==> src/rtl/cache_ctrl_pkg.sv <==
// Shared types and encodings for the 2-way cache controller.
// State enum, way index type and datapath mux select values.
package cache_ctrl_pkg;

  localparam int WAY_W = 1;

  typedef enum logic [1:0] {
    CHECK,
    WRITEBACK,
    ALLOCATE
  } cache_state_e;

  typedef logic [WAY_W-1:0] way_t;

  localparam logic DATA_SRC_CPU  = 1'b0;
  localparam logic DATA_SRC_PMEM = 1'b1;
  localparam logic ADDR_SRC_CPU  = 1'b0;
  localparam logic ADDR_SRC_WB   = 1'b1;

endpackage

==> src/rtl/cache_ctrl_2way.sv <==
// Control FSM for a 2-way set-associative cache:
// zero-wait hits, dirty writeback and line allocation.
module cache_ctrl_2way
  import cache_ctrl_pkg::*;
#(
  parameter int S_WAY = 1
) (
  input  logic             clk,
  input  logic             rst,
  input  logic             mem_read,
  input  logic             mem_write,
  output logic             mem_resp,
  input  logic [1:0]       hit,
  input  logic [S_WAY-1:0] plru_way,
  input  logic [1:0]       victim_dirty,
  output logic             plru_load,
  output logic [S_WAY-1:0] plru_mru,
  output logic [S_WAY-1:0] way_sel,
  output logic             load_data,
  output logic             data_src,
  output logic             load_tag,
  output logic             set_valid,
  output logic             set_dirty,
  output logic             clr_dirty,
  output logic             addr_src,
  output logic             pmem_read,
  output logic             pmem_write,
  input  logic             pmem_resp
);

  if (S_WAY != 1) begin : g_bad_sway
    $error("cache_ctrl_2way: only S_WAY = 1 is supported");
  end

  cache_state_e     r_state;
  cache_state_e     w_next;
  logic [S_WAY-1:0] r_victim;

  logic             w_req;
  logic             w_hit;
  logic             w_miss;
  logic [S_WAY-1:0] w_hit_way;

  assign w_req     = mem_read | mem_write;
  assign w_hit     = |hit;
  assign w_miss    = w_req & ~w_hit;
  assign w_hit_way = S_WAY'(hit[1]);

  // Victim is frozen for the whole miss so PLRU updates cannot redirect it.
  always_ff @(posedge clk) begin
    if (rst) begin
      r_state  <= CHECK;
      r_victim <= '0;
    end else begin
      r_state <= w_next;
      if (r_state == CHECK && w_miss) begin
        r_victim <= plru_way;
      end
    end
  end

  always_comb begin
    w_next     = r_state;
    mem_resp   = 1'b0;
    plru_load  = 1'b0;
    plru_mru   = '0;
    way_sel    = '0;
    load_data  = 1'b0;
    data_src   = DATA_SRC_CPU;
    load_tag   = 1'b0;
    set_valid  = 1'b0;
    set_dirty  = 1'b0;
    clr_dirty  = 1'b0;
    addr_src   = ADDR_SRC_CPU;
    pmem_read  = 1'b0;
    pmem_write = 1'b0;
    unique case (r_state)
      CHECK: begin
        if (w_miss) begin
          w_next = victim_dirty[plru_way] ? WRITEBACK : ALLOCATE;
        end
        if (w_req && w_hit && !rst) begin
          mem_resp  = 1'b1;
          plru_load = 1'b1;
          plru_mru  = w_hit_way;
          way_sel   = w_hit_way;
          if (mem_write) begin
            load_data = 1'b1;
            data_src  = DATA_SRC_CPU;
            set_dirty = 1'b1;
          end
        end
      end
      WRITEBACK: begin
        way_sel    = r_victim;
        addr_src   = ADDR_SRC_WB;
        pmem_write = 1'b1;
        if (pmem_resp) begin
          w_next = ALLOCATE;
        end
      end
      ALLOCATE: begin
        way_sel   = r_victim;
        addr_src  = ADDR_SRC_CPU;
        pmem_read = 1'b1;
        if (pmem_resp) begin
          w_next = CHECK;
          if (!rst) begin
            load_data = 1'b1;
            data_src  = DATA_SRC_PMEM;
            load_tag  = 1'b1;
            set_valid = 1'b1;
            clr_dirty = 1'b1;
          end
        end
      end
      default: w_next = CHECK;
    endcase
  end

  always_ff @(posedge clk) begin
    if (!rst) begin
      assert (!(mem_read && mem_write))
        else $error("cache_ctrl_2way: read and write requested together");
      assert (!(r_state == CHECK && w_req && hit == 2'b11))
        else $error("cache_ctrl_2way: hit reported in both ways");
    end
  end

endmodule
==> config.mk <==
export PLATFORM = ihp-sg13g2
export DESIGN_NAME = cache_ctrl_2way
export DESIGN_NICKNAME = d
export VERILOG_FILES = /design/src/rtl/cache_ctrl_pkg.sv /design/src/rtl/cache_ctrl_2way.sv
export SDC_FILE = /design/constraint.sdc
export NUM_CORES = 1
export LEC_CHECK = 0
export BUFFER_PORTS_ARGS = -buffer_cell sg13g2_buf_2
export CAP_MARGIN = 20
export CORE_AREA = 24 24 87 90
export DETAILED_ROUTE_END_ITERATION = 16
export DIE_AREA = 0 0 111 114
export GPL_ROUTABILITY_DRIVEN = 0
export PLACE_DENSITY_LB_ADDON = 0.2
export SLEW_MARGIN = 20
export SYNTH_ARGS = -nofsm -noshare
export SYNTH_HDL_FRONTEND = slang
export SYNTH_SLANG_ARGS = --single-unit
==> constraint.sdc <==
create_clock -name clk -period 0.8 [get_ports clk]
set_input_delay 0.16 -clock clk [delete_from_list [all_inputs] [get_ports clk]]
set_output_delay 0.16 -clock clk [all_outputs]
set_load 0.05 [all_outputs]
Word-level counts from Yosys, hierarchy flattened
Cells that the tools add are included.

Muxes and demuxes: 21. Shift-type cells: 0. Add/sub/neg operators: 0. Bitwise logic cells: 3. Magnitude comparators: 1. Div/mod/pow operators: 0. Multiply operators: 0. Equal/unequal tests: 5. Reductions and logical operators: 8.

Operators by type and width (number): 2-to-1 mux 1 bit (14); 2-to-1 mux 2 bit (4); != test 2 bit (second input constant) (3); case mux 2 bit (3 select lines) (1); case mux 1 bit (2 select lines) (2); OR reduction 2 bit (2); logical AND 1 bit (3); AND reduction 3 bit (1); == test 2 x 1 -> 1 bit (second input constant) (1); == test 2 bit (second input constant) (1); logical NOT 2 bit (1); < comparator 1 x 2 -> 1 bit (second input constant) (1); AND 1 bit (1); logical NOT 1 bit (1); inverter 1 bit (1); bitwise OR 1 bit (1).

Memory bits (read-only): 0. Bits of input ports: 10. Flip-flop bits (word level): 3. Latch bits: 0. Logic and storage cells: 40. RAM bits: 0. Output and inout port bits: 13. Memories: 0.

Longest topological paths before layout
Gate-level depths: netlist of the first run.

Depth after elaboration: 5. Mapped depth: 4. Mapped depth without buffers: 3.

Worst setup path after synthesis of the first run
OpenSTA, ideal clock, no wires.

Kind: register to output. Start: reg r_state[1]. End: out plru_load. Buffers on the path: 1. Setup slack: -0.625 ns. Data arrival time: 1.265 ns. Data required time: 0.640 ns. Cell stages (with the launch flop): 5. Cell sequence: dfrbpq_1 > nor2_2 > nand2b_1 > nor3_1 > buf_1.

Longest elaborated chain between the ends: 2.

RTL lines: start: declaration (RTL line cache_ctrl_2way.sv:35) `cache_state_e r_state;`; start signal: assignment (RTL line cache_ctrl_2way.sv:55) `r_state <= w_next;`; logical NOT 2 bit; 2-to-1 mux 1 bit; end: declaration (RTL line cache_ctrl_2way.sv:16) `output logic plru_load,`.

No other way between the ends.

Worst setup path after layout of the first run
Start: reg r_state[1]. End: out set_valid.

Longest elaborated chain between the ends: 2.

RTL lines: == test 2 bit (RTL line cache_ctrl_2way.sv:77) `unique case (r_state)`; 2-to-1 mux 1 bit (RTL line cache_ctrl_2way.sv:77); end: declaration (RTL line cache_ctrl_2way.sv:22) `output logic set_valid,`.

No other way between the ends.

==> summary.md, run 1 <==
| Metric | Value |
|---|---|
| Status | `finished with violations` |
| Failing checks | `negative setup slack` |
| Sw Pwr | `roughly 0.19 mW` |
| Clock Power Share | `about a fifth` |
| N_diodes | `0` |
| Fin crit share | `122%` |
| DIE HEIGHT | `about 110 um` |
| Slew of the pin with the lowest slew margin | `approximately 0.16 ns` |
| Power per cell area | `~520 mW/mm^2` |
| Switching part of the total | `roughly 31%` |
| Max cap viols | `0` |
| Pre-CTS WS | `-0.0555 ns` |
| Area leader, netlist | `dfrbpq_1` |
| Initial antenna violation count | `0` |
| WL per Instance | `roughly 21 um` |
| CTS Sinks | `3` |
| Slowest stage delay, CP | `0.20 ns` |
| ANT nets after route | `0` |
| Dpl hpwl | `around 1600 um` |
| CP top delay family | `buffers and inverters` |
| Clock Path Buffers | `2` |
| Crit path launch type | `flop` |
| Initial core utilization | `~14%` |
| Vias per cell | `about 4.5` |
| Max Clk Rate | `around 1000 MHz` |
| Final Hold Fails | `0` |
| Slowest cell on crit path | `dfrbpq_2` |
| CP max FO | `4` |
| Die ar. | `approximately 0.013 mm^2` |
| Reg2reg setup slack | `-0.02 ns` |
| Fill count | `277` |
| Tot Pwr | `between 0.6 and 0.7 mW` |
| Worst r2r dst | `r_state[1]` |
| Post-synthesis cell type count | `21` |
| Synth warn | `1` |
| Syn_area_per_cell | `between 10 and 15 um^2` |
| Total global routing overflow | `0` |
| Register Area | `between 150 and 200 um^2` |
| Hold path cells | `3` |
| # port buffers | `22` |
| Worst reg-to-reg path cell count | `7` |
| Worst IR Drop VDD | `between 0.006 and 0.007 V` |
| CTS Hold Buffers Added | `0` |
| Hold Path End | `r_victim` |
| Worst clock skew | `~0.0019 ns` |
| Register area share after synthesis | `between 20% and 30%` |
| GRT Total Usage | `2.25%` |
| First-pass GRT wire length | `about 3000 um` |
| Number of CTS-inserted buffers | `3` |
| Critical Path RT | `roughly 0.64 ns` |
| H-tree levels | `1` |
| Hold path startpoint | `plru_way` |
| Remaining DRCs | `0` |
| Setup TNS | `-1.70 ns` |
| Core area | `approximately 0.0038 mm^2` |
| Syn Inst Count | `43` |
| WP depth | `5` |
| Commonest non-fill, non-tap cell in the layout | `buf_1` |
| Critical path cell sequence | `buf_2 -> nand2_2 -> nor3_2 -> buf_1 -> buf_8` |
| Flop pwr share | `a little over a third` |
| CTS tree | `done` |
| Clock root buffer | `buf_2` |
| Leakage power | `around 170 nW` |
| P&R area growth vs syn | `127%` |
| I/O pin count | `23` |
| Area of the multi-input gates | `357 um^2` |
| Cell Area, Synth | `between 500 and 600 um^2` |
| Worst-path clk slew | `0.03 ns` |
| Most frequent cells in the layout | `buf_1 (20), buf_2 (16), buf_8 (14)` |
| Hold WC Path Type | `input pin to flop` |
| WP buf/inv | `3` |
| Number of global-route vias before repair | `about 490` |
| Internal power | `between 0.4 and 0.5 mW` |
| Max-slew violations | `0` |
| Std-Cell Rows | `16` |
| Die W | `around 110 um` |
| Vias post-DR | `~410` |
| Final setup viols | `13` |
| CP arrival | `between 0.8 and 0.9 ns` |
| R2R Path Start | `r_state[1]` |
| PnR worst setup slack | `-0.179 ns` |
| Max-fanout violation count | `0` |
| Starting DRT DRC Count | `25` |
| Setup crit end kind | `output port` |
| Share of cells above drive strength 1 | `46.7%` |
| Combinational share of power | `between 40% and 50%` |
| Count of state elements after synthesis | `3` |
| Critical path class | `flop to output port` |
| Length of the first detailed-routing pass in iterations | `2` |
| Min cycle time layout | `between 0.9 and 1 ns` |
| Tap cells | `0` |
| Slew headroom | `between 90% and 100%` |
| Area contributors post-synth | `dfrbpq_1 (28%), buf_1 (7.0%), mux2_1 (7.0%), nor2_1 (5.6%), nor2b_1 (5.2%)` |
| Top cell type's share of synthesized area | `between 20% and 30%` |
| Latest clock arrival within the worst-skew pair | `~0.14 ns` |
| Post-Route WL | `slightly below 2000 um` |
| Pin count of the biggest net entering global routing | `6` |
| Nets | `about 100` |
| RSZ-0062 raised after global routing | `yes` |
## power by group through the flow
stage                     Clock, mW  Sequential (mW)  Combinational (mW)
after floorplan                   0            0.223               0.123
after global placement            0            0.222               0.199
after detailed placement          0            0.222               0.198
after CTS                     0.132            0.220               0.251
after global routing          0.149            0.221               0.291
final                         0.126            0.220               0.271
## through the flow
step | std cells | hold slack, ns | instance area (um^2) | util [%]
final | 92 | 0.302 | 1180 | 31.1
after global routing | 92 | 0.304 | 1180 | 31.1
after CTS | 89 | 0.301 | 1100 | 29.0
after detailed placement | 80 | 0.396 | 865 | 22.8
after global placement | 80 | 0.406 | 865 | 22.8
after floorplan | 45 | 0.270 | 575 | -
## worst max path at each step
stage	startpoint	to	slack, ns
finish	r_state[1]	set_valid	-0.18
global route	r_state[1]	set_valid	-0.26
CTS	r_state[0]	plru_load	-0.19
detailed placement	rst	way_sel	-0.06
global placement	r_state[0]	set_dirty	-0.07
floorplan	r_state[0]	plru_load	-0.27
## flip-flops by register name, indices dropped and copies added (netlist names)
signal / flops
r_state: 2
r_victim: 1
## routing by layer
layer,vias to the layer above,wire length [um],track usage [%]
Metal1,238,-,-
Metal3,0,948,4.23
Metal5,-,0,0
Metal2,176,1020,4.82
Metal4,0,0,0
## cell type report
cell class | instances | share of cell area [%]
Clock buffer | 3 | 2.30
Clock inverter | 1 | 0.461
Inverter | 2 | 0.922
Multi-Input combinational cell | 32 | 30.3
Sequential cell | 3 | 12.7
Tie cell | 3 | 1.84
Timing Repair Buffer | 48 | 51.5
## worst reg2reg max path, stage by stage (launching register included)
cell and delay, ns:
dfrbpq_2 0.20, buf_2 0.08, nand2_2 0.04, buf_1 0.07
buf_1 0.07, buf_1 0.06, nand3b_1 0.10, a21oi_2 0.08
## timing repair
action                                 4_1_cts  5_1_grt
pin swaps                                    6        3
setup endpoints to repair                   13       14
endpoints found under the hold margin        0        0
setup buffers                                5        3
resized for setup                           25        9
## kinds of logic (layout without fill, tap and decap cells)
group	Yosys count	after routing	synth area share (%)
AOI/OAI and AO/OA	6	6	11.8
buffers and inverters	7	54	9.06
DFF	3	3	28.2
muxes	2	2	6.97
other	1	3	1.39
and+or+nand+nor	24	24	42.5
## cells in the mapped netlist, drive strengths merged
cell type	number
nor2b	3
buf	5
a22oi	1
nand3b	1
or4	1
nor2	6
nand3	2
nand2b	2
nand2	2
mux2	2
nor3	3
nand4	1
inv	2
a21oi	3
tiehi	1
or2	2
and2	1
o21ai	2
dfrbpq	3
No activity file was read; power rests on OpenSTA's default activity.
==> run 2, diff against run 1 <==
--- a/config.mk
+++ b/config.mk
@@ -12,6 +12,7 @@
 export DIE_AREA = 0 0 111 114
 export GPL_ROUTABILITY_DRIVEN = 0
 export PLACE_DENSITY_LB_ADDON = 0.2
+export SETUP_SLACK_MARGIN = 0.1
 export SLEW_MARGIN = 20
 export SYNTH_ARGS = -nofsm -noshare
 export SYNTH_HDL_FRONTEND = slang
==> run 2 against run 1 <==
Design area grew 6.8%; first-iteration DRC count is 28% lower; via count is 7.5% higher; the run still ends with negative setup slack unresolved; non-clock buffer count up 4; sequential share of layout area is 0.81 points lower; critical path type unchanged; highest routed layer is now Metal4; total power is 2.0% higher.
==> summary.md, run 2 (synthesis gave the netlist of run 1 again) <==
| Metric | Value |
|---|---|
| Status | `finished with violations` |
| Failing checks | `negative setup slack` |
| Latest clock arrival within the worst-skew pair | `0.14 ns (about the same)` |
| Worst-path clk slew | `0.03 ns (about the same)` |
| WL per Instance | `22.6 um (+5.5%)` |
| Combinational share of power | `45.2% (+1.3 points)` |
| CTS Sinks | `3 (unchanged)` |
| CP arrival | `0.83 ns (about the same)` |
| Clock root buffer | `buf_2` |
| Slew of the pin with the lowest slew margin | `0.155 ns (-0.00555 ns)` |
| Setup crit end kind | `output port` |
| Top flop regs | `r_state x2, r_victim x1` |
| Std-Cell Rows | `16 (unchanged)` |
| First-pass GRT wire length | `2930 um (-1.7%)` |
| Fin crit share | `124% (+1.8 points)` |
| Length of the first detailed-routing pass in iterations | `2 (unchanged)` |
| DIE HEIGHT | `114 um (unchanged)` |
| Flop pwr share | `35.0% (-0.6 points)` |
| Dpl hpwl | `1630 um (+1.4%)` |
| Commonest non-fill, non-tap cell in the layout | `buf_1` |
| Internal power | `0.436 mW (+1.6%)` |
| Vias post-DR | `445 (+7.5%)` |
| P&R area growth vs syn | `142%` |
| Final Hold Fails | `0 (unchanged)` |
| Pin count of the biggest net entering global routing | `5 (-1)` |
| Crit path launch type | `flop` |
| Power per cell area | `499 mW/mm^2 (-4.5%)` |
| Final Util | `33.2% (+2.1 points)` |
| Clock Path Buffers | `2 (unchanged)` |
| Vias per cell | `4.64 (+3.0%)` |
| Switching part of the total | `30.8% (+0.25 points)` |
| Max-slew violations | `0 (unchanged)` |
| Post-Route WL | `2170 um (+10%)` |
| Metal2 wire length | `1150 um (+13%)` |
| Remaining DRCs | `0 (unchanged)` |
| Sw Pwr | `0.194 mW (+2.8%)` |
| Top layer in use | `Metal4` |
| Leakage power | `170 nW (-1.7%)` |
| Critical path class | `flop to output port` |
| Starting DRT DRC Count | `18 (-28%)` |
| Clock Power Share | `19.8% (-0.7 points)` |
| Final Cell Area | `0.00126 mm^2 (+6.8%)` |
| Largest Register | `r_state` |
| Initial antenna violation count | `0 (unchanged)` |
| Critical Path RT | `0.64 ns (about the same)` |
| Die ar. | `0.0127 mm^2 (unchanged)` |
| N_diodes | `0 (unchanged)` |
| Tap cells | `0 (unchanged)` |
| Share of cells above drive strength 1 | `50.0% (+3.3 points)` |
| CTS tree | `done` |
| Worst clock skew | `0.000580 ns (-0.00128 ns)` |
| Fill count | `275 (-0.72%)` |
| Area of the multi-input gates | `363 um^2 (+1.5%)` |
| GRT Total Usage | `2.26% (+0.0082 points)` |
| Slew headroom | `93.8% (+0.22 points)` |
| RSZ-0062 raised after global routing | `yes` |
| ANT nets after route | `0 (unchanged)` |
| Max Clk Rate | `1010 MHz (-1.4%)` |
| CP max FO | `4 (unchanged)` |
| Core area | `0.00380 mm^2 (unchanged)` |
| PnR worst setup slack | `-0.193 ns (-0.0141 ns)` |
| Number of CTS-inserted buffers | `3 (unchanged)` |
| Nets | `107 (+3.9%)` |
| Max-fanout violation count | `0 (unchanged)` |
| Initial core utilization | `13.7% (unchanged)` |
| Final setup viols | `14 (+1)` |
| I/O pin count | `23 (unchanged)` |
| Total global routing overflow | `0 (unchanged)` |
| Placed Area | `844 um^2 (-2.5%)` |
| Max reg flops | `2 (unchanged)` |
| Number of global-route vias before repair | `447 (-8.2%)` |
| Hold WC Path Type | `input pin to flop` |
| H-tree levels | `1 (unchanged)` |
| Worst IR Drop VDD | `0.00457 V (-30%)` |
| Wire length on Metal4 | `6 um (+6 um)` |
| Die W | `111 um (unchanged)` |
| Min cycle time layout | `0.993 ns (+0.0141 ns)` |
| # port buffers | `22 (unchanged)` |
| Metal3 Wirelength | `1010 um (+6.0%)` |
| Most frequent cells in the layout | `buf_1 (22), buf_2 (16), buf_8 (16)` |
| Register Area | `151 um^2 (unchanged)` |
| Max cap viols | `0 (unchanged)` |
## run 2: cell types whose count changed in the layout (fill, tap and decap cells not counted), sizes merged
| cell | change |
|---|---|
| buf | +4 |
## run 2: path summary, 6_finish.rpt
check                           cells after the start    endpoint       start  slack (ns)
worst max-delay path                                4    mem_resp  r_state[1]       -0.19
worst min-delay path                                3    r_victim    plru_way        0.30
worst max register to register                      7  r_state[0]  r_state[0]       -0.07
worst min register to register                      2    r_victim    r_victim        0.42
## run 2: power groups by stage
stage | sequential [mW] | combinational (mW) | clock [mW]
4_1_cts | 0.220 | 0.247 | 0.129
3_3_place_gp | 0.222 | 0.194 | 0
2_1_floorplan | 0.223 | 0.124 | 0
5_1_grt | 0.221 | 0.303 | 0.140
3_5_place_dp | 0.222 | 0.193 | 0
6_report | 0.220 | 0.284 | 0.125
## run 2: per-layer routing
metal,vias up,GRT usage [%]
Metal1,246,-
Metal5,-,0
Metal2,197,5.01
Metal4,0,0
Metal3,2,4.12
## run 2: layout make-up
class,instances,share of cell area [%]
Tie cell,3,1.73
Inverter,2,1.87
Clock inverter,1,0.432
Clock buffer,3,2.16
Multi-Input combinational cell,32,28.8
Timing Repair Buffer,52,53.1
Sequential cell,3,11.9
## run 2: repair_timing
| item | in CTS | in global routing |
|---|---|---|
| resized for setup | 30 | 12 |
| setup buffers | 3 | 10 |
| gates cloned | 0 | 0 |
| setup endpoints to repair | 15 | 16 |
| pin swaps | 4 | 8 |
| hold buffers | 0 | 0 |
## run 2: through the flow
| step | TNS [ns] | std cells | total power, mW | setup WS, ns | hold slack [ns] |
|---|---|---|---|---|---|
| floorplan | -1.76 | 45 | 0.346 | -0.272 | 0.270 |
| global placement | -0.182 | 79 | 0.416 | -0.0499 | 0.405 |
| detailed placement | -0.214 | 79 | 0.415 | -0.0479 | 0.399 |
| CTS | -1.81 | 86 | 0.596 | -0.195 | 0.258 |
| global route | -2.82 | 96 | 0.663 | -0.255 | 0.300 |
| finish | -1.99 | 96 | 0.629 | -0.193 | 0.295 |
## run 2: critical path, cell delays in order, from the launching register on
cell,delay [ns]
dfrbpq_2,0.20
nor2_2,0.08
nand2b_2,0.08
nor3_2,0.16
buf_4,0.18
